The PDK used here is IHP SG13G2 with a modified .lib file: the timing, capacitance and power values were changed, while the .lef, .gds and wire RC files are unchanged. All results below are for the modified .lib, and differ from what the original PDK gives.

<file path="src/rtl/prog_loader_pkg.sv">
// Shared definitions for the boot-time program loader.
package prog_loader_pkg;

  // Loader FSM encoding (3 bits, values fixed so traces stay readable)
  typedef enum logic [2:0] {
    LDR_IDLE   = 3'd0,
    LDR_LEN_LO = 3'd1,
    LDR_DATA   = 3'd2,
    LDR_WRITE  = 3'd3,
    LDR_CHECK  = 3'd4,
    LDR_DONE   = 3'd5,
    LDR_ERROR  = 3'd6
  } ldr_state_t;

  // Receiver FSM encoding
  typedef enum logic [1:0] {
    RX_IDLE  = 2'd0,
    RX_START = 2'd1,
    RX_DATA  = 2'd2,
    RX_STOP  = 2'd3
  } rx_state_t;

  // First word of the data region; also used by the control unit's inference read path
  localparam int unsigned DATA_REGION_BASE = 6300;

  // fast_clk cycles per UART bit, truncated
  function automatic int unsigned bit_cycles(input int unsigned clk_hz, input int unsigned baud);
    return clk_hz / baud;
  endfunction

endpackage

</file>
<file path="src/rtl/prog_loader_uart_rx.sv">
// 8N1 UART receiver: 2-FF synchroniser, mid-bit sampling, one-cycle byte/frame-error pulses.
module prog_loader_uart_rx
  import prog_loader_pkg::*;
#(
  parameter int unsigned BIT_CYCLES = 868
) (
  input  logic       fast_clk,
  input  logic       reset,
  input  logic       rx,
  output logic       byte_valid,
  output logic [7:0] byte_data,
  output logic       frame_err
);

  localparam int unsigned CNT_W = $clog2(BIT_CYCLES + 1);
  localparam logic [CNT_W-1:0] FULL_M1 = CNT_W'(BIT_CYCLES - 1);
  localparam logic [CNT_W-1:0] HALF_M1 = CNT_W'(BIT_CYCLES / 2 - 1);

  rx_state_t        st, st_d;
  logic             rx_meta, rx_sync, rx_prev;
  logic [CNT_W-1:0] cnt;
  logic [2:0]       bit_idx;
  logic [7:0]       shreg;

  // Bring the asynchronous line into the fast_clk domain and keep one sample of history
  always_ff @(posedge fast_clk or negedge reset) begin
    if (!reset) begin
      rx_meta <= 1'b1;
      rx_sync <= 1'b1;
      rx_prev <= 1'b1;
    end else begin
      rx_meta <= rx;
      rx_sync <= rx_meta;
      rx_prev <= rx_sync;
    end
  end

  // Receiver state register
  always_ff @(posedge fast_clk or negedge reset) begin
    if (!reset) st <= RX_IDLE;
    else        st <= st_d;
  end

  // Receiver next-state: start bit must still be low at half a bit time
  always_comb begin
    st_d = st;
    unique case (st)
      RX_IDLE:  if (rx_prev && !rx_sync) st_d = RX_START;
      RX_START: if (cnt == HALF_M1) st_d = rx_sync ? RX_IDLE : RX_DATA;
      RX_DATA:  if (cnt == FULL_M1 && bit_idx == 3'd7) st_d = RX_STOP;
      RX_STOP:  if (cnt == FULL_M1) st_d = RX_IDLE;
      default:  st_d = RX_IDLE;
    endcase
  end

  // Bit timing, shift register and delivery pulses
  always_ff @(posedge fast_clk or negedge reset) begin
    if (!reset) begin
      cnt        <= '0;
      bit_idx    <= '0;
      shreg      <= '0;
      byte_valid <= 1'b0;
      byte_data  <= '0;
      frame_err  <= 1'b0;
    end else begin
      byte_valid <= 1'b0;
      frame_err  <= 1'b0;
      unique case (st)
        RX_IDLE: begin
          cnt     <= '0;
          bit_idx <= '0;
        end
        RX_START: cnt <= (cnt == HALF_M1) ? '0 : cnt + 1'b1;
        RX_DATA: begin
          if (cnt == FULL_M1) begin
            cnt     <= '0;
            shreg   <= {rx_sync, shreg[7:1]};
            bit_idx <= bit_idx + 1'b1;
          end else begin
            cnt <= cnt + 1'b1;
          end
        end
        RX_STOP: begin
          if (cnt == FULL_M1) begin
            cnt <= '0;
            if (rx_sync) begin
              byte_valid <= 1'b1;
              byte_data  <= shreg;
            end else begin
              frame_err <= 1'b1;
            end
          end else begin
            cnt <= cnt + 1'b1;
          end
        end
        default: cnt <= '0;
      endcase
    end
  end

endmodule

</file>
<file path="src/rtl/prog_loader.sv">
// Boot loader: receives a length-prefixed, XOR-checked image over UART and writes it to memory.
module prog_loader
  import prog_loader_pkg::*;
#(
  parameter int unsigned CLK_HZ    = 100000000,
  parameter int unsigned BAUD      = 115200,
  parameter int unsigned ADDR_W    = 16,
  parameter int unsigned BASE_ADDR = 0,
  parameter int unsigned MAX_WORDS = 6300,
  parameter int unsigned WR_CYCLES = 4
) (
  input  logic              fast_clk,
  input  logic              reset,
  input  logic              uart_rx,
  output logic              mem_en,
  output logic              mem_wen,
  output logic [ADDR_W-1:0] mem_addr,
  output logic [31:0]       mem_din,
  output logic              top_en,
  output logic              loading,
  output logic              load_err,
  output logic [15:0]       words_loaded
);

  localparam int unsigned BIT_CYCLES = bit_cycles(CLK_HZ, BAUD);
  localparam int unsigned WC_W       = $clog2(WR_CYCLES + 1);

  ldr_state_t      state, state_d;
  logic            byte_valid, frame_err;
  logic [7:0]      byte_data;
  logic [15:0]     len;
  logic [7:0]      len_hi;
  logic [1:0]      byte_idx;
  logic [23:0]     asm_bytes;
  logic [7:0]      csum;
  logic            hold_valid;
  logic [7:0]      hold_data;
  logic [WC_W-1:0] wr_cnt;

  logic            in_valid, accept_state, consume, wr_last;
  logic [7:0]      in_data;
  logic [15:0]     n_len, words_next;
  logic            strobe_d, top_en_d, loading_d, load_err_d;

  prog_loader_uart_rx #(
    .BIT_CYCLES(BIT_CYCLES)
  ) u_uart_rx (
    .fast_clk  (fast_clk),
    .reset     (reset),
    .rx        (uart_rx),
    .byte_valid(byte_valid),
    .byte_data (byte_data),
    .frame_err (frame_err)
  );

  // A byte parked during WRITE takes priority over a fresh one
  assign in_valid     = hold_valid || byte_valid;
  assign in_data      = hold_valid ? hold_data : byte_data;
  assign accept_state = (state == LDR_IDLE) || (state == LDR_LEN_LO) ||
                        (state == LDR_DATA) || (state == LDR_CHECK);
  assign consume      = accept_state && in_valid;
  assign n_len        = {len_hi, in_data};
  assign wr_last      = (state == LDR_WRITE) && (wr_cnt == WC_W'(WR_CYCLES - 1));
  assign words_next   = words_loaded + 16'd1;

  // Loader state register
  always_ff @(posedge fast_clk or negedge reset) begin
    if (!reset) state <= LDR_IDLE;
    else        state <= state_d;
  end

  // Loader next-state; a framing error aborts any load still in progress
  always_comb begin
    state_d = state;
    unique case (state)
      LDR_IDLE:   if (in_valid) state_d = LDR_LEN_LO;
      LDR_LEN_LO: begin
        if (in_valid) begin
          if (n_len > 16'(MAX_WORDS)) state_d = LDR_ERROR;
          else if (n_len == 16'd0)    state_d = LDR_CHECK;
          else                        state_d = LDR_DATA;
        end
      end
      LDR_DATA:   if (in_valid && byte_idx == 2'd3) state_d = LDR_WRITE;
      LDR_WRITE: begin
        if (byte_valid && hold_valid) state_d = LDR_ERROR;
        else if (wr_last)             state_d = (words_next == len) ? LDR_CHECK : LDR_DATA;
      end
      LDR_CHECK:  if (in_valid) state_d = (in_data == csum) ? LDR_DONE : LDR_ERROR;
      default:    state_d = state;
    endcase
    if (frame_err && state != LDR_DONE && state != LDR_ERROR) state_d = LDR_ERROR;
  end

  // Output targets: strobe follows the next state so it spans exactly the WRITE cycles
  always_comb begin
    strobe_d   = (state_d == LDR_WRITE);
    top_en_d   = (state == LDR_DONE);
    loading_d  = (state != LDR_DONE) && (state != LDR_ERROR);
    load_err_d = (state == LDR_ERROR);
  end

  // Datapath and registered outputs
  always_ff @(posedge fast_clk or negedge reset) begin
    if (!reset) begin
      len          <= '0;
      len_hi       <= '0;
      byte_idx     <= '0;
      asm_bytes    <= '0;
      csum         <= '0;
      hold_valid   <= 1'b0;
      hold_data    <= '0;
      wr_cnt       <= '0;
      words_loaded <= '0;
      mem_addr     <= ADDR_W'(BASE_ADDR);
      mem_din      <= '0;
      mem_en       <= 1'b0;
      mem_wen      <= 1'b0;
      top_en       <= 1'b0;
      loading      <= 1'b1;
      load_err     <= 1'b0;
    end else begin
      mem_en   <= strobe_d;
      mem_wen  <= strobe_d;
      top_en   <= top_en_d;
      loading  <= loading_d;
      load_err <= load_err_d;

      if (state == LDR_WRITE && byte_valid && !hold_valid) begin
        hold_valid <= 1'b1;
        hold_data  <= byte_data;
      end else if (consume && hold_valid) begin
        hold_valid <= byte_valid;
        hold_data  <= byte_data;
      end

      if (consume && state != LDR_CHECK) csum <= csum ^ in_data;

      if (consume && state == LDR_IDLE) len_hi <= in_data;
      if (consume && state == LDR_LEN_LO) begin
        len      <= n_len;
        byte_idx <= '0;
      end

      // Only the first three bytes are kept; the fourth goes straight into mem_din
      if (consume && state == LDR_DATA) begin
        asm_bytes <= {asm_bytes[15:0], in_data};
        byte_idx  <= byte_idx + 2'd1;
      end

      if (state == LDR_DATA && state_d == LDR_WRITE) begin
        mem_din  <= {asm_bytes, in_data};
        mem_addr <= ADDR_W'(BASE_ADDR + 32'(words_loaded));
        wr_cnt   <= '0;
      end

      if (state == LDR_WRITE) begin
        wr_cnt <= wr_cnt + 1'b1;
        if (wr_last) words_loaded <= words_next;
      end
    end
  end

endmodule
</file>
<file path="config.mk">
export PLATFORM = ihp-sg13g2
export DESIGN_NAME = prog_loader
export DESIGN_NICKNAME = d
export VERILOG_FILES = /design/src/rtl/prog_loader_pkg.sv /design/src/rtl/prog_loader_uart_rx.sv /design/src/rtl/prog_loader.sv
export SDC_FILE = /design/constraint.sdc
export NUM_CORES = 1
export LEC_CHECK = 0
export ABC_AREA = 1
export BUFFER_PORTS_ARGS = -buffer_cell sg13g2_buf_1
export CORE_UTILIZATION = 40
export DETAILED_ROUTE_END_ITERATION = 10
export LIB_FILES = /design/modified/sg13g2_stdcell_typ_1p20V_25C.lib
export SETUP_SLACK_MARGIN = 0.3
export SLEW_MARGIN = 20
export SYNTH_ARGS = -nofsm -noshare
export SYNTH_HDL_FRONTEND = slang
export SYNTH_SLANG_ARGS = --single-unit
</file>
<file path="constraint.sdc">
create_clock -name fast_clk -period 1.6 [get_ports fast_clk]
set_input_delay 0 -clock fast_clk [delete_from_list [all_inputs] [get_ports fast_clk]]
set_output_delay 0 -clock fast_clk [all_outputs]
set_load 0.05 [all_outputs]
</file>
<file path="ihp-sg13g2_excerpts/config.mk">
# Excerpt of ihp-sg13g2/config.mk
# A value set with ?= is a default, which the design's own settings replace.
export DONT_USE_CELLS += \
sg13g2_lgcp_1 \
sg13g2_sighold \
sg13g2_slgcp_1 \
sg13g2_dfrbp_2
export IO_PLACER_V ?= Metal2
export IO_PLACER_H ?= Metal3
export CORE_MARGIN ?= 17.5
export PLACE_DENSITY ?= 0.65
export MIN_ROUTING_LAYER    ?= Metal2
export MAX_ROUTING_LAYER    ?= Metal5
</file>
<file path="ihp-sg13g2_excerpts/tech.lef">
# Excerpt of ihp-sg13g2/lef/sg13g2_tech.lef
LAYER Metal1
  TYPE ROUTING ;
  DIRECTION HORIZONTAL ;
  PITCH 0.42 ;
  WIDTH 0.16 ;
END Metal1
LAYER Metal2
  TYPE ROUTING ;
  DIRECTION VERTICAL ;
  PITCH 0.48 ;
  WIDTH 0.20 ;
END Metal2
LAYER Metal3
  TYPE ROUTING ;
  DIRECTION HORIZONTAL ;
  PITCH 0.42 ;
  WIDTH 0.20 ;
END Metal3
LAYER Metal4
  TYPE ROUTING ;
  DIRECTION VERTICAL ;
  PITCH 0.48 ;
  WIDTH 0.20 ;
END Metal4
LAYER Metal5
  TYPE ROUTING ;
  DIRECTION HORIZONTAL ;
  PITCH 0.42 ;
  WIDTH 0.20 ;
END Metal5
# Excerpt of ihp-sg13g2/lef/sg13g2_stdcell.lef
SITE CoreSite
  CLASS CORE ;
  SIZE 0.48 BY 3.78 ;
END CoreSite
</file>
<file path="ihp-sg13g2_excerpts/setRC.tcl">
# Excerpt of ihp-sg13g2/setRC.tcl
# kohm/um and pF/um, for estimates until the routed wires are extracted.
set_layer_rc -layer Metal2 -resistance 2.53519E-03 -capacitance 1.69121E-04
set_layer_rc -layer Metal3 -resistance 1.54329E-03 -capacitance 1.82832E-04
set_layer_rc -layer Metal4 -resistance 6.31424E-04 -capacitance 1.66454E-04
set_layer_rc -layer Metal5 -resistance 6.84051E-04 -capacitance 8.57431E-05
set_wire_rc -signal -resistance 2.07259E-03 -capacitance 1.73072E-04
set_wire_rc -clock -resistance 2.48603E-03 -capacitance 1.44812E-04
</file>
<file path="ihp-sg13g2_excerpts/modified/cells.lib">
/* modified .lib: these are not the original PDK's values */
/* An excerpt, not the whole library; the values are the modified ones that the flow read. Cells:
   for some kinds of gate, the type with the most total area after synthesis of run 1. It also
   covers part of the worst setup path after synthesis of run 1. Some of that path's arcs have their
   delay table, with only the index points near the path's slews and loads. Of an arc's conditions,
   only those that set its delay on the path are kept. The other tables are samples, cut to their
   first index points. Everything else is left out. */
/* /design/modified/sg13g2_stdcell_typ_1p20V_25C.lib (modified) */
library (sg13g2_stdcell_typ_1p20V_25C) {
  delay_model : table_lookup;
  capacitive_load_unit (1,pf);
  leakage_power_unit : "1pW";
  time_unit : "1ns";
  voltage_unit : "1V";
  input_threshold_pct_fall : 50;
  input_threshold_pct_rise : 50;
  nom_voltage : 1.2;
  output_threshold_pct_fall : 50;
  output_threshold_pct_rise : 50;
  slew_lower_threshold_pct_fall : 20;
  slew_lower_threshold_pct_rise : 20;
  slew_upper_threshold_pct_fall : 80;
  slew_upper_threshold_pct_rise : 80;
  power_lut_template (POWER_7x7ds1) {
    variable_1 : input_transition_time;
    variable_2 : total_output_net_capacitance;
  }
  lu_table_template (TIMING_DELAY_7x7ds1) {
    variable_1 : input_net_transition;
    variable_2 : total_output_net_capacitance;
  }
  power_lut_template (passive_POWER_7x1ds1) {
    variable_1 : input_transition_time;
  }
  cell (sg13g2_a21oi_1) {
    area : 9.072;
    cell_leakage_power : 212.927;
    pin (Y) {
      direction : "output";
      function : "!((A1*A2)+B1)";
      max_capacitance : 0.3;
      timing () {
        related_pin : "A2";
        timing_sense : negative_unate;
        timing_type : combinational;
        cell_rise (TIMING_DELAY_7x7ds1) {
          index_1 ("0.0186, 0.0966");
          index_2 ("0.001, 0.0234");
          values ( \
            "0.0318684, 0.108142", \
            "0.0482122, 0.127389" \
          );
        }
      }
      internal_power () {
        related_pin : "B1";
        rise_power (POWER_7x7ds1) {
          index_1 ("0.0186, 0.0966");
          index_2 ("0.001, 0.0234");
          values ( \
            "0.00176382, 0.00211574", \
            "0.00171707, 0.00192001" \
          );
        }
      }
    }
    pin (A1) {
      direction : "input";
      capacitance : 0.00256183;
      rise_capacitance : 0.00253803;
      fall_capacitance : 0.00258563;
    }
    pin (A2) {
      direction : "input";
      capacitance : 0.00259207;
      rise_capacitance : 0.00263145;
      fall_capacitance : 0.00255269;
    }
    pin (B1) {
      direction : "input";
      capacitance : 0.00244655;
      rise_capacitance : 0.00250648;
      fall_capacitance : 0.00238662;
    }
  }
  cell (sg13g2_and2_1) {
    area : 9.072;
    cell_leakage_power : 167.884;
    pin (X) {
      direction : "output";
      function : "(A*B)";
      max_capacitance : 0.3;
      timing () {
        related_pin : "A";
        timing_sense : positive_unate;
        timing_type : combinational;
        cell_rise (TIMING_DELAY_7x7ds1) {
          index_1 ("0.0186, 0.0966, 0.174");
          index_2 ("0.001, 0.0234, 0.039");
          values ( \
            "0.0464082, 0.0945574, 0.125149", \
            "0.068941, 0.117772, 0.14831", \
            "0.0837277, 0.133136, 0.163834" \
          );
        }
      }
    }
    pin (A) {
      direction : "input";
      capacitance : 0.00272054;
      rise_capacitance : 0.00272248;
      fall_capacitance : 0.00271859;
    }
    pin (B) {
      direction : "input";
      capacitance : 0.00271365;
      rise_capacitance : 0.00277077;
      fall_capacitance : 0.00265653;
    }
  }
  cell (sg13g2_buf_16) {
    area : 45.36;
    cell_leakage_power : 1704.03;
    pin (X) {
      direction : "output";
      function : "A";
      max_capacitance : 4.8;
      timing () {
        related_pin : "A";
        timing_sense : positive_unate;
        timing_type : combinational;
        cell_rise (TIMING_DELAY_7x7ds1) {
          index_1 ("0.0186, 0.0966");
          index_2 ("0.001, 0.3744, 0.624");
          values ( \
            "0.0615666, 0.142936, 0.191403", \
            "0.102971, 0.185654, 0.234018" \
          );
        }
      }
    }
    pin (A) {
      direction : "input";
      capacitance : 0.0126169;
      rise_capacitance : 0.0128285;
      fall_capacitance : 0.0124054;
    }
  }
  cell (sg13g2_dfrbpq_1) {
    area : 48.9888;
    cell_leakage_power : 612.619;
    pin (Q) {
      direction : "output";
      function : "IQ";
      max_capacitance : 0.3;
      timing () {
        related_pin : "CLK";
        timing_sense : non_unate;
        timing_type : rising_edge;
        cell_rise (TIMING_DELAY_7x7ds1) {
          index_1 ("0.0186, 0.0966");
          index_2 ("0.0234, 0.039, 0.0648");
          values ( \
            "0.183891, 0.219844, 0.279496", \
            "0.215553, 0.251601, 0.310956" \
          );
        }
      }
    }
    pin (CLK) {
      direction : "input";
      capacitance : 0.00249271;
      rise_capacitance : 0.00267242;
      fall_capacitance : 0.00228306;
      internal_power () {
        rise_power (passive_POWER_7x1ds1) {
          index_1 ("0.0186, 0.0966");
          values ( \
            "0.00961072, 0.00927463" \
          );
        }
      }
    }
    pin (D) {
      direction : "input";
      capacitance : 0.00127766;
      rise_capacitance : 0.00126858;
      fall_capacitance : 0.00128675;
    }
    pin (RESET_B) {
      direction : "input";
      capacitance : 0.00457799;
      rise_capacitance : 0.00458693;
      fall_capacitance : 0.00457054;
    }
    ff (IQ,IQN) {
      clear : "RESET_B'";
      clocked_on : "CLK";
      next_state : "D";
    }
  }
  cell (sg13g2_inv_1) {
    area : 5.4432;
    cell_leakage_power : 66.1534;
    pin (Y) {
      direction : "output";
      function : "!(A)";
      max_capacitance : 0.3;
    }
    pin (A) {
      direction : "input";
      capacitance : 0.00215059;
      rise_capacitance : 0.0021894;
      fall_capacitance : 0.00211178;
    }
  }
  cell (sg13g2_inv_2) {
    area : 7.2576;
    pin (Y) {
      direction : "output";
      function : "!(A)";
      max_capacitance : 0.6;
      timing () {
        related_pin : "A";
        timing_sense : negative_unate;
        timing_type : combinational;
        cell_fall (TIMING_DELAY_7x7ds1) {
          index_1 ("0.0186, 0.0966, 0.174");
          index_2 ("0.001, 0.0468");
          values ( \
            "0.0140153, 0.0580502", \
            "0.0277167, 0.0949717", \
            "0.0347994, 0.122464" \
          );
        }
      }
    }
    pin (A) {
      direction : "input";
      capacitance : 0.00425616;
      rise_capacitance : 0.0043323;
      fall_capacitance : 0.00418001;
    }
  }
  cell (sg13g2_mux2_1) {
    area : 18.144;
    cell_leakage_power : 482.824;
    pin (X) {
      direction : "output";
      function : "(!S*A0)+(S*A1)";
      max_capacitance : 0.3;
      timing () {
        related_pin : "A0";
        timing_sense : positive_unate;
        timing_type : combinational;
        cell_rise (TIMING_DELAY_7x7ds1) {
          index_1 ("0.0186, 0.0966");
          index_2 ("0.001, 0.0234");
          values ( \
            "0.0699862, 0.132546", \
            "0.101446, 0.1643" \
          );
        }
      }
    }
    pin (A0) {
      direction : "input";
      capacitance : 0.00225225;
      rise_capacitance : 0.00228664;
      fall_capacitance : 0.00221784;
    }
    pin (A1) {
      direction : "input";
      capacitance : 0.00233653;
      rise_capacitance : 0.00237079;
      fall_capacitance : 0.00230228;
    }
    pin (S) {
      direction : "input";
      capacitance : 0.00409075;
      rise_capacitance : 0.00412824;
      fall_capacitance : 0.00405326;
    }
  }
  cell (sg13g2_nand2_1) {
    area : 7.2576;
    cell_leakage_power : 145.43;
    pin (Y) {
      direction : "output";
      function : "!(A*B)";
      max_capacitance : 0.3;
    }
    pin (A) {
      direction : "input";
      capacitance : 0.00294365;
      rise_capacitance : 0.00298619;
      fall_capacitance : 0.0029011;
    }
    pin (B) {
      direction : "input";
      capacitance : 0.00303768;
      rise_capacitance : 0.00315795;
      fall_capacitance : 0.0029174;
    }
  }
  cell (sg13g2_nand2_2) {
    area : 10.8864;
    pin (Y) {
      direction : "output";
      function : "!(A*B)";
      max_capacitance : 0.6;
      timing () {
        related_pin : "A";
        timing_sense : negative_unate;
        timing_type : combinational;
        cell_fall (TIMING_DELAY_7x7ds1) {
          index_1 ("0.0186, 0.0966");
          index_2 ("0.001, 0.0468");
          values ( \
            "0.0235951, 0.109214", \
            "0.0413646, 0.144402" \
          );
        }
      }
    }
    pin (A) {
      direction : "input";
      capacitance : 0.00570345;
      rise_capacitance : 0.0057979;
      fall_capacitance : 0.00560901;
    }
    pin (B) {
      direction : "input";
      capacitance : 0.00582739;
      rise_capacitance : 0.00607136;
      fall_capacitance : 0.00558343;
    }
  }
  cell (sg13g2_nor2_1) {
    area : 7.2576;
    cell_leakage_power : 91.2159;
    pin (Y) {
      direction : "output";
      function : "!(A+B)";
      max_capacitance : 0.3;
      timing () {
        related_pin : "B";
        timing_sense : negative_unate;
        timing_type : combinational;
        cell_fall (TIMING_DELAY_7x7ds1) {
          index_1 ("0.0186, 0.0966, 0.174");
          index_2 ("0.001, 0.0234");
          values ( \
            "0.013602, 0.0457192", \
            "0.0267818, 0.0742642", \
            "0.033817, 0.0955773" \
          );
        }
      }
      internal_power () {
        related_pin : "B";
        rise_power (POWER_7x7ds1) {
          index_1 ("0.0186, 0.0966");
          index_2 ("0.001, 0.0234");
          values ( \
            "0.00150292, 0.00178403", \
            "0.00144679, 0.0016136" \
          );
        }
      }
    }
    pin (A) {
      direction : "input";
      capacitance : 0.0026758;
      rise_capacitance : 0.00265072;
      fall_capacitance : 0.00270088;
    }
    pin (B) {
      direction : "input";
      capacitance : 0.00256877;
      rise_capacitance : 0.00263364;
      fall_capacitance : 0.0025039;
    }
  }
  cell (sg13g2_o21ai_1) {
    area : 9.072;
    cell_leakage_power : 206.423;
    pin (Y) {
      direction : "output";
      function : "!((A1+A2)*B1)";
      max_capacitance : 0.3;
      timing () {
        related_pin : "A1";
        timing_sense : negative_unate;
        timing_type : combinational;
        cell_rise (TIMING_DELAY_7x7ds1) {
          index_1 ("0.0186, 0.0966, 0.174");
          index_2 ("0.001, 0.0234, 0.039");
          values ( \
            "0.0487943, 0.163248, 0.241618", \
            "0.0696043, 0.186903, 0.265481", \
            "0.0831353, 0.207148, 0.286013" \
          );
        }
      }
    }
    pin (A1) {
      direction : "input";
      capacitance : 0.00252866;
      rise_capacitance : 0.00259813;
      fall_capacitance : 0.00245919;
    }
    pin (A2) {
      direction : "input";
      capacitance : 0.00250545;
      rise_capacitance : 0.00264566;
      fall_capacitance : 0.00236525;
    }
    pin (B1) {
      direction : "input";
      capacitance : 0.00240722;
      rise_capacitance : 0.00247472;
      fall_capacitance : 0.00233973;
    }
  }
  cell (sg13g2_xnor2_1) {
    area : 14.5152;
    cell_leakage_power : 185.029;
    pin (Y) {
      direction : "output";
      function : "!(A^B)";
      max_capacitance : 0.3;
      timing () {
        related_pin : "B";
        timing_sense : positive_unate;
        timing_type : combinational;
        when : "A";
        cell_fall (TIMING_DELAY_7x7ds1) {
          index_1 ("0.0186, 0.0966");
          index_2 ("0.001, 0.0234");
          values ( \
            "0.0410057, 0.0930183", \
            "0.0592561, 0.112644" \
          );
        }
      }
    }
    pin (A) {
      direction : "input";
      capacitance : 0.00421634;
      rise_capacitance : 0.00424124;
      fall_capacitance : 0.00419145;
    }
    pin (B) {
      direction : "input";
      capacitance : 0.00381623;
      rise_capacitance : 0.00383221;
      fall_capacitance : 0.00380026;
    }
  }
}
</file>
(results with the modified .lib)
# Cells and area after synthesis of run 1, for the excerpt's cell types
synth_cell_usage:
  columns: ["cell_type", "count", "total_area_um2"]
  rows:
  - ["dfrbpq_1", 177, 8671.0]
  - ["nor2_1", 181, 1313.6]
  - ["a21oi_1", 115, 1043.3]
  - ["inv_1", 109, 593.3]
  - ["xnor2_1", 33, 479.0]
  - ["nand2_1", 29, 210.5]
  - ["mux2_1", 11, 199.6]
  - ["buf_16", 4, 181.4]
  - ["o21ai_1", 11, 99.8]
  - ["and2_1", 7, 63.5]
  - ["nand2_2", 4, 43.5]
  - ["inv_2", 2, 14.5]
  - ["types not in the excerpt (19)", 141, 1687.3]
  - ["total", 824, 14600.4]

# Slew, load and delay along the worst setup path after synthesis of run 1
# No wires, ideal clock.
synth_launch:
  path_kind: "reg2reg"
  launch_clock_arrival_ns: 0.0000
synth_arcs:
  columns: ["cell_type", "arc", "edge_in_out", "input_slew_ns", "load_cap_pF", "cell_delay_ns", "out_arrival_ns"]
  rows:
  - ["dfrbpq_1", "CLK -> Q", "rise -> rise", 0.0000, 0.0564, 0.2526, 0.2526]
  - ["buf_8", "A -> X", "rise -> rise", 0.1955, 0.0206, 0.1444, 0.3970]
  - ["nand2_2", "B -> Y", "rise -> fall", 0.0354, 0.0135, 0.0566, 0.4537]
  - ["nor4_2", "D -> Y", "fall -> rise", 0.0714, 0.0096, 0.0813, 0.5350]
  - ["nand2_2", "A -> Y", "rise -> fall", 0.0904, 0.0110, 0.0622, 0.5972]
  - ["nor4_2", "D -> Y", "fall -> rise", 0.0553, 0.0112, 0.0839, 0.6811]
  - ["inv_2", "A -> Y", "rise -> fall", 0.0974, 0.0048, 0.0333, 0.7144]
  - ["nor3_2", "C -> Y", "fall -> rise", 0.0220, 0.0096, 0.0536, 0.7680]
  - ["nand2_2", "A -> Y", "rise -> fall", 0.0618, 0.0111, 0.0543, 0.8223]
  - ["nor3_2", "C -> Y", "fall -> rise", 0.0554, 0.0068, 0.0521, 0.8744]
  - ["nand2_1", "A -> Y", "rise -> fall", 0.0522, 0.0038, 0.0448, 0.9192]
  - ["xnor2_1", "B -> Y", "fall -> fall", 0.0466, 0.0064, 0.0602, 0.9794]
  - ["xnor2_1", "B -> Y", "fall -> fall", 0.0340, 0.0051, 0.0542, 1.0336]
  - ["a21oi_1", "A2 -> Y", "fall -> rise", 0.0294, 0.0026, 0.0397, 1.0733]
  - ["nor2_1", "B -> Y", "rise -> fall", 0.0296, 0.0025, 0.0178, 1.0911]
  - ["nor2_1", "B -> Y", "fall -> rise", 0.0157, 0.0051, 0.0365, 1.1276]
  - ["nor2b_2", "A -> Y", "rise -> fall", 0.0384, 0.0099, 0.0230, 1.1506]
  - ["nor3_2", "B -> Y", "fall -> rise", 0.0208, 0.0064, 0.0556, 1.2063]
  - ["buf_8", "A -> X", "rise -> rise", 0.0476, 0.0443, 0.0957, 1.3019]
  - ["buf_16", "A -> X", "rise -> rise", 0.0401, 0.0594, 0.0858, 1.3877]
  - ["buf_16", "A -> X", "rise -> rise", 0.0325, 0.0525, 0.0802, 1.4679]
  - ["a21oi_2", "A2 -> Y", "rise -> fall", 0.0303, 0.0013, 0.0264, 1.4943]
synth_capture:
  arrival_ns: 1.4943
  required_time_ns: 1.5020
  path_slack_ns: 0.0076

(results with the modified .lib)
==> impl_metrics.toml, run 1 <==
[routing]
wl_metal4_um = 626
initialDrtViolationCount = 253
vias_per_cell = 5.594
metal2_length_um = 13400
drc = 0
dr.pass1.iters = 5
metal3WireLength_um = 10910
post_drt_wl_per_cell_um = 22.89
vias = 6098
drtAntennaViolNets = 0
wl_um = 24950

[setup_path]
worstPathArrival_ns = 1.89
r2r_cells = 23
required_ns = 1.87
cp_max_fo = 7
ff2ff_setup_slack_ns = -0.03
r2r-end = "mem_din[10]"
r2r_start = "words_loaded[0]"
crit_type = "flop to flop"
endpoint = "mem_din[10]"
cp-start-kind = "flop"
end_kind = "flop"
crit_start = "words_loaded[0]"

[cts]
clock_path_buffers = 3
htree_levels = 5
cts_buffers = 49
cts_root_buf = "buf_8"
clk_pin_slew_ns = 0.03
clock_latency_ns = 0.37
cts_tree = "done"
cts_num_sinks = 177

[placement]
hpwlAfterDp_um = 17950
portBuffers = 71
gp_congestion = 0.4517

[synthesis]
synthesis.area_um2 = 14600
ys_types = 31
seq_area_frac_synth_pct = 59.39
ys_ff_latch = 177
synth_nets = 827
syn_inst = 824
postSynthAreaPerCell_um2 = 17.72
ys_warn_count = 1

[run_status]
outcome = "finished with violations"
violations = "hold timing, fanout limit, setup timing"

[sta]
skew_ns = 0.006701
drv_fanout = 1
worst-slew-pin-transition_ns = 0.2645
rsz0062_at_grt = "true"
hold_viol_final = 3
min_period_over_period_pct = 101.7
fmax_ghz = 0.6148
timing.slew.headroom_pct = 89.45
setup_slack_ns = -0.02643
holdWs_ns = -0.03059
fin_crit_ns = 1.626
setup_viol = 38
maxSlewViolCount = 0

[power]
p_leak_nw = 2143
ir_drop_mv = 4.222
cellPowerDensity_nw_per_um2 = 472.0
finalPower_mw = 8.786

[floorplanning]
io_pins = 72
nWellTaps = 0
dieArea_um2 = 51100
core.rowCount = 50
core_region_area_um2 = 36020
die_y_um = 226.1
start_util_pct = 40.54
die_x_um = 226.1

[global_routing]
grt_busiest_layer = "Metal2"
grt_use_metal3_pct = 10.39
gr-total-overflow = 0
antenna_found_initial = 0
grt_use_metal2_pct = 16.01
grt_pass1_vias = 6396
grt_first_pass_wirelength_um = 39830
grt_util_all_layers_pct = 6.524
metal4_usage_pct = 0.3002
grt_start_max_net_pins = 17

[run]
maxCapViolCount = 0

[min_path]
holdCritPathClass = "input port to async pin"

[cells_and_area]
nets = 1080
final.fill_count = 1943
area_delta_synth_final_pct = 27.50
diodes = 0
drive_gt1_share_pct = 22.02
worst max-delay path, cell delays in order, from the launching register on:
cell and delay, ns:
dfrbpq_2 0.16, nand2_2 0.06, nor4_2 0.07, nand2_2 0.07, buf_8 0.09, nor4_2 0.08, inv_2 0.04, nor3_2 0.06
nand2_2 0.05, buf_2 0.09, xnor2_1 0.07, xnor2_1 0.06, nand2_2 0.03, nor3_2 0.03, a21oi_2 0.04, nor2_2 0.02
nor2_2 0.04, nor2b_2 0.02, nor3_2 0.11, buf_8 0.13, buf_8 0.08, buf_8 0.08, nor2_1 0.02, a21oi_1 0.04
cell usage after synthesis, drive strengths merged:
cell | instances | area, µm²
nor2 | 182 | 1325
dfrbpq | 177 | 8671
a21oi | 145 | 1479
inv | 111 | 607.8
buf | 37 | 546.1
nand2 | 33 | 254.0
xnor2 | 33 | 479.0
nor3 | 32 | 326.6
mux2 | 11 | 199.6
o21ai | 11 | 99.79
xor2 | 10 | 145.2
nor2b | 9 | 88.91
and2 | 7 | 63.50
nor4 | 7 | 97.98
a21o | 5 | 63.50
nand3 | 4 | 36.29
nand4 | 4 | 43.55
a22oi | 3 | 32.55
a221oi | 2 | 29.03
and3 | 1 | 12.70
logic make-up (layout without fill, tap and decap cells):
| kind of cell | after synthesis | count (layout) | share of synthesized area (%) |
|---|---|---|---|
| and+or+nand+nor | 279 | 279 | 15.40 |
| DFF | 177 | 177 | 59.39 |
| AOI/OAI and AO/OA | 166 | 166 | 11.67 |
| buffers and inverters | 148 | 414 | 7.904 |
| xor gates and xnor gates | 43 | 43 | 4.275 |
| muxes | 11 | 11 | 1.367 |
metrics by stage:
stage | instances | TNS, ns | setup WS [ns] | area (µm²) | util (%)
after global placement | 981 | -0.01818 | -0.006276 | 15520 | 43.09
after CTS | 1072 | 0 | 0.05790 | 18190 | 50.49
after detailed placement | 981 | -0.6255 | -0.03477 | 15520 | 43.09
after global routing | 1090 | -6.881 | -0.1539 | 18620 | 51.69
final | 1090 | -0.4437 | -0.02643 | 18620 | 51.69
after floorplan | 824 | 0 | 0.09105 | 14610 | -
state kept, by name, summed over array words and instances (netlist names), 2 cells and up:
signal               flops
asm_bytes               24
byte_idx                 2
csum                     8
hold_data                8
len                     16
len_hi                   8
mem_addr                16
mem_din                 32
state                    3
u_uart_rx.bit_idx        3
u_uart_rx.byte_data      8
u_uart_rx.cnt           10
u_uart_rx.shreg          8
u_uart_rx.st             2
words_loaded            16
wr_cnt                   3
layout by cell type, fill, tap and decap left out, drive strengths merged, types with 2 or more instances in the layout:
| cell type | count |
|---|---|
| dfrbpq | 177 |
| nor2b | 9 |
| xnor2 | 33 |
| nor4 | 7 |
| a21o | 5 |
| nor3 | 32 |
| and2 | 7 |
| nand3 | 4 |
| inv | 111 |
| nor2 | 182 |
| nand2 | 33 |
| mux2 | 11 |
| a221oi | 2 |
| a22oi | 3 |
| nand4 | 4 |
| o21ai | 11 |
| a21oi | 145 |
| buf | 302 |
| xor2 | 10 |
power by group:
group	internal [mW]	switching, mW
Sequential	5.30	0.0343
Clock	1.97	1.24
Combinational	0.0632	0.174
Total	7.33	1.45
cell type report:
class                           count  area [µm²]  share of cell area [%]
Clock buffer                       64        1722                   9.250
Inverter                          111       616.9                   3.314
Multi-Input combinational cell    499        5060                   27.18
Sequential cell                   177        8680                   46.63
Timing Repair Buffer              239        2537                   13.63
how the worst min path moves through the flow:
stage	from	to	slack (ns)	cells after the start
CTS	reset	state[1]	0.003	1
floorplan	uart_rx	u_uart_rx.rx_meta	0.04	1
global placement	uart_rx	u_uart_rx.rx_meta	0.11	2
global route	reset	state[1]	0.006	1
detailed placement	uart_rx	u_uart_rx.rx_meta	0.11	2
finish	reset	state[1]	-0.03	1
routing by layer:
metal,vias up,part of all wire [%]
Metal5,-,0.044
Metal4,4,2.5
Metal3,79,44
Metal2,2703,54
Metal1,3312,-
timing repair:
item,in CTS,in global routing
endpoints found under the setup margin,59,61
cloned,0,0
hold buffers,1,0
pin swaps,7,11
resized for setup,96,53
setup buffers,26,18
endpoints found under the hold margin,1,0
Power figures use the tool's default switching activity.
==> inputs of run 2 (changes only) <==
--- a/config.mk
+++ b/config.mk
@@ -7,7 +7,9 @@
 export LEC_CHECK = 0
 export ABC_AREA = 1
 export BUFFER_PORTS_ARGS = -buffer_cell sg13g2_buf_1
+export CORE_ASPECT_RATIO = 0.7
 export CORE_UTILIZATION = 40
+export CTS_CLUSTER_DIAMETER = 200
 export DETAILED_ROUTE_END_ITERATION = 10
 export LIB_FILES = /design/modified/sg13g2_stdcell_typ_1p20V_25C.lib
 export SETUP_SLACK_MARGIN = 0.3
(results with the modified .lib)
==> run 2 against run 1 <==
  * The run ends with fanout limit, setup timing unresolved
  * Combinational power about the same
  * Die area rose by 0.42%
  * Cell count down 2.3%
  * First-iteration DRC count decreased by 3.6%
  * Sequential power hardly changed
  * Clock skew up 0.00058 ns
  * Register-to-register slack gained 0.03 ns
  * Hold slack improved by 0.13 ns
  * Fmax grew 1.6%
  * Worst setup slack improved by 0.026 ns
  * Largest cell class unchanged
  * Largest power group unchanged
==> impl_metrics.toml, run 2 (synthesized netlist as in run 1, its figures left out) <==
[cts]
clock_latency_ns = 0.37
clock_path_buffers = 3
cts_tree = "done"
cts_root_buf = "buf_8"
cts_num_sinks = 177
htree_levels = 5
clk_pin_slew_ns = 0.03
cts_buffers = 49

[sta]
drv_fanout = 1
fin_crit_ns = 1.601
fmax_ghz = 0.6247
holdWs_ns = 0.09760
setup_slack_ns = -0.0006486
fin_tns_setup_ns = -0.001108
maxSlewViolCount = 0
rsz0062_at_grt = "true"
skew_ns = 0.007281
hold_viol_final = 0
setup_viol = 2
timing.slew.headroom_pct = 89.21
worst-slew-pin-transition_ns = 0.2706
min_period_over_period_pct = 100.0

[cells_and_area]
largest_reg_flops = 32
final_cell_mix = "172 x dfrbpq_1, 172 x buf_1, 142 x nor2_1, 104 x inv_1, 100 x a21oi_1"
ff_latch_area_um2 = 8680
area_delta_synth_final_pct = 24.90
regMostFlops = "mem_din"
multiInputGateArea_um2 = 5035
largestRegisters = "mem_din x32, asm_bytes x24"
finalInstanceArea_um2 = 18240
diodes = 0
nets = 1055
fin_util_pct = 51.61
drive_gt1_share_pct = 20.85
final.fill_count = 1905

[power]
ir_drop_mv = 9.671
cellPowerDensity_nw_per_um2 = 482.7
p_leak_nw = 2102

[placement]
hpwlAfterDp_um = 18030
gp_congestion = 0.4399
portBuffers = 71
place_ws_ns = -0.03842
dpl_cell_area_um2 = 15440

[routing]
wl_um = 24780
drc = 0
drtAntennaViolNets = 0
vias_per_cell = 5.677
post_drt_wl_per_cell_um = 23.27
initialDrtViolationCount = 244
dr.pass1.iters = 4
vias = 6046

[setup_path]
r2r-end = "mem_addr[5]"
cp_max_fo = 7
ff2ff_setup_slack_ns = -0.0006
required_ns = 1.88
crit_start = "words_loaded[2]"
endpoint = "mem_addr[5]"
r2r_cells = 20
cp-start-kind = "flop"
end_kind = "flop"
r2r_start = "words_loaded[2]"
worstPathArrival_ns = 1.88
crit_type = "flop to flop"

[global_routing]
antenna_found_initial = 0
grt_start_max_net_pins = 17
grt_pass1_vias = 6448
grt_util_all_layers_pct = 6.383
gr-total-overflow = 0
grt_first_pass_wirelength_um = 39560

[floorplanning]
start_util_pct = 41.32
dieArea_um2 = 51310
core.rowCount = 41
core_region_area_um2 = 35340
nWellTaps = 0
die_x_um = 263.4
io_pins = 72
die_y_um = 194.8

[run]
maxCapViolCount = 0

[min_path]
holdCritPathClass = "input port to async pin"

[run_status]
violations = "fanout limit, setup timing"
outcome = "finished with violations"
## run 2: changes by cell type in the layout (fill, tap and decap cells not counted), moves of 4 or more
cell	before	now
buf_16	30	26
buf_1	186	172
buf_2	23	18
nor2_1	136	142
nor2_2	46	40
## run 2: layout make-up
type | instances | share of cell area (%)
Timing Repair Buffer | 214 | 11.95
Multi-Input combinational cell | 499 | 27.61
Inverter | 111 | 3.403
Sequential cell | 177 | 47.60
Clock buffer | 64 | 9.442
## run 2: worst min path at each step
stage / slack [ns] / start / cells past startpoint / end
global placement: 0.10 / uart_rx / 2 / u_uart_rx.rx_meta
global route: 0.10 / uart_rx / 3 / u_uart_rx.rx_meta
floorplan: 0.04 / uart_rx / 1 / u_uart_rx.rx_meta
detailed placement: 0.10 / uart_rx / 2 / u_uart_rx.rx_meta
CTS: 0.09 / uart_rx / 3 / u_uart_rx.rx_meta
finish: 0.1 / reset / 2 / len[14]
## run 2: timing repair
action / in CTS / in global routing
endpoints found under the setup margin: 56 / 59
hold endpoints to repair: 1 / 0
hold buffers: 1 / 0
setup buffers: 16 / 11
pin swaps: 7 / 14
gates resized for setup: 68 / 65
## run 2: per-layer routing
layer / global-route usage (%) / part of all wire [%] / wire length [µm]
Metal5: 0 / 0 / 0
Metal4: 0 / 1.2 / 294
Metal3: 11.42 / 48 / 11940
Metal2: 14.32 / 51 / 12550
## run 2: metrics by stage
stage | cells | power, mW
2_1_floorplan | 824 | 5.505
3_5_place_dp | 973 | 5.620
3_3_place_gp | 973 | 5.616
4_1_cts | 1054 | 8.858
6_report | 1065 | 8.803
5_1_grt | 1065 | 9.101
## run 2: where the power goes
part           total [mW]  switching, mW  internal (mW)
clock                3.23           1.26           1.98
sequential           5.33         0.0357           5.30
combinational       0.236          0.173         0.0627
## run 2: worst max-delay path, stage by stage (launching register included)
cell and delay (ns):
dfrbpq_2 0.16, inv_4 0.02, nor4_2 0.10, nand2_2 0.07
nor4_2 0.08, inv_2 0.03, nor3_2 0.08, nand2_2 0.07
nor3_2 0.05, nand2_1 0.05, xnor2_1 0.06, xnor2_1 0.07
a21oi_2 0.05, nor2b_2 0.02, nor3_2 0.04, inv_2 0.03
nor3_2 0.17, buf_8 0.17, buf_8 0.10, nor2_1 0.02
a21oi_2 0.02
==> inputs of run 3 (changes only) <==
--- a/config.mk
+++ b/config.mk
@@ -8,10 +8,11 @@
 export ABC_AREA = 1
 export BUFFER_PORTS_ARGS = -buffer_cell sg13g2_buf_1
 export CORE_ASPECT_RATIO = 0.7
-export CORE_UTILIZATION = 40
+export CORE_UTILIZATION = 45
 export CTS_CLUSTER_DIAMETER = 200
 export DETAILED_ROUTE_END_ITERATION = 10
 export LIB_FILES = /design/modified/sg13g2_stdcell_typ_1p20V_25C.lib
+export PLACE_DENSITY = 0.65
 export SETUP_SLACK_MARGIN = 0.3
 export SLEW_MARGIN = 20
 export SYNTH_ARGS = -nofsm -noshare
(results with the modified .lib)
==> run 3 against run 2 <==
  * The flow finishes with violations (fanout limit)
  * Utilization up 6.5 points
  * First-iteration DRC count decreased by 3.7%
  * Worst setup slack gained 0.023 ns
  * Via count shrank 0.74%
  * Critical endpoint is now mem_din[29]
  * Die area shrank 9.4%
  * Non-clock buffer count unchanged
  * Flip-flop and latch count did not move
  * Sequential share of layout area shrank 0.36 points
  * Total power about the same
  * Critical path depth up 2
  * Clock-buffer cell count is the same
  * Fmax rose by 1.5%
==> impl_metrics.toml, run 3 (synthesized netlist as in run 1, its figures left out) <==
[cells_and_area]
drive_gt1_share_pct = 19.81
largestRegisters = "mem_din x32, asm_bytes x24"
final.fill_count = 1610
nets = 1055
area_delta_synth_final_pct = 25.84
fin_util_pct = 58.09
diodes = 0
largest_reg_flops = 32
regMostFlops = "mem_din"
final_cell_mix = "173 x dfrbpq_1, 173 x buf_1, 139 x nor2_1, 107 x inv_1, 107 x a21oi_1"

[sta]
min_period_over_period_pct = 98.58
rsz0062_at_grt = "true"
drv_fanout = 1
fmax_ghz = 0.6340
fin_crit_ns = 1.577
setup_viol = 0
holdWs_ns = 0.1236
setup_slack_ns = 0.02275
worst-slew-pin-transition_ns = 0.2655
maxSlewViolCount = 0
hold_viol_final = 0
skew_ns = 0.007287
timing.slew.headroom_pct = 89.41

[power]
ir_drop_mv = 7.202
p_leak_nw = 1663
cellPowerDensity_nw_per_um2 = 479.0

[cts]
cts_buffers = 49
cts_tree = "done"
htree_levels = 5
clk_pin_slew_ns = 0.03
clock_latency_ns = 0.37
clock_path_buffers = 3
cts_root_buf = "buf_8"
cts_num_sinks = 177

[setup_path]
crit_slowest_cell = "dfrbpq_2"
cp-start-kind = "flop"
critPathMaxStageDelay_ns = 0.16
cp_max_fo = 7
worstPathArrival_ns = 1.85
cp_cell_sequence = "nand2_2, nor4_2, nand2_2, buf_8, nor2_2, nand2_2, xnor2_1, xnor2_1, nand3_1, nor3_2, nand2_2, nor3_2, a21oi_1, nor2_1, nor2_1, nor2b_2, nor3_2, buf_8, buf_16, buf_16, nor2_2, a21oi_2"
crit_type = "flop to flop"
path_buf_inv = 4
cp_common_cell = "nand2_2"
required_ns = 1.87
crit_family = "simple AND/OR/NAND/NOR gates"
end_kind = "flop"

[global_routing]
antenna_found_initial = 0
grt_util_all_layers_pct = 7.398
grt_start_max_net_pins = 17
grt_pass1_vias = 6441
grt_first_pass_wirelength_um = 40540
gr-total-overflow = 0

[routing]
dr.pass1.iters = 4
drtAntennaViolNets = 0
metal3WireLength_um = 11770
post_drt_wl_per_cell_um = 23.65
vias = 6001
wl_metal4_um = 203
drc = 0
metal2_length_um = 13210
highest_layer = "Metal4"
initialDrtViolationCount = 235
vias_per_cell = 5.635
wl_um = 25190

[placement]
portBuffers = 71
hpwlAfterDp_um = 18140
gp_congestion = 0.4431
place_ws_ns = -0.03260

[floorplanning]
start_util_pct = 46.16
core.rowCount = 39
die_x_um = 250.3
dieArea_um2 = 46480
core_region_area_um2 = 31630
nWellTaps = 0
die_y_um = 185.7
io_pins = 72

[run]
maxCapViolCount = 0

[run_status]
violations = "fanout limit"
outcome = "finished with violations"

[min_path]
holdCritPathClass = "input port to flop"
==> run 3: repair_timing <==
action	in CTS	in global routing
resized for setup	97	39
endpoints found under the setup margin	58	58
pin swaps	5	12
cloned	0	0
setup buffers	8	5
hold buffers	2	0
endpoints found under the hold margin	2	0
==> run 3: stage by stage <==
step           cell area [µm²]   TNS [ns]  instances  power [mW]
3_3_place_gp             15520          0        986       5.612
2_1_floorplan            14610          0        824       5.505
5_1_grt                  18370     -5.208       1065       9.090
4_1_cts                  18030  -0.004022       1060       8.832
3_5_place_dp             15520    -0.2222        986       5.617
6_report                 18370          0       1065       8.800
==> run 3: power by group <==
group          total, mW  internal [mW]  switching [mW]
clock               3.23           1.97            1.26
sequential          5.33           5.30          0.0365
combinational      0.236         0.0635           0.172
total               8.80           7.34            1.46
==> run 3: cell type report <==
type | instances | area, µm² | area share (%)
Timing Repair Buffer | 214 | 2357 | 12.83
Inverter | 111 | 611.5 | 3.328
Sequential cell | 177 | 8678 | 47.23
Multi-Input combinational cell | 499 | 5004 | 27.24
Clock buffer | 64 | 1722 | 9.372
==> run 3: final timing paths <==
check,startpoint,cells after the start,slack (ns),to
setup / recovery,words_loaded[1],22,0.02,mem_din[29]
hold / removal,uart_rx,3,0.12,u_uart_rx.rx_meta
setup reg to reg,words_loaded[1],22,0.02,mem_din[29]
hold reg to reg,u_uart_rx.rx_meta,0,0.16,u_uart_rx.rx_sync
max in group asynchronous,reset,5,0.56,u_uart_rx.cnt[7]
min in group asynchronous,reset,2,0.31,len_hi[6]
==> run 3: metal layers <==
layer	GRT usage, %	vias to the layer above
Metal5	0	-
Metal4	0.03801	0
Metal1	-	3257
Metal2	17.32	2707
Metal3	12.68	37
==> run 3: worst register-to-register path, stage delays in order, from the launching register on <==
cell	delay (ns)
dfrbpq_2	0.16
nand2_2	0.04
nor4_2	0.10
nand2_2	0.08
buf_8	0.10
nor2_2	0.04
nand2_2	0.04
xnor2_1	0.07
xnor2_1	0.06
nand3_1	0.12
nor3_2	0.07
nand2_2	0.05
nor3_2	0.06
a21oi_1	0.04
nor2_1	0.03
nor2_1	0.02
nor2b_2	0.03
nor3_2	0.04
buf_8	0.09
buf_16	0.09
buf_16	0.09
nor2_2	0.04
a21oi_2	0.02
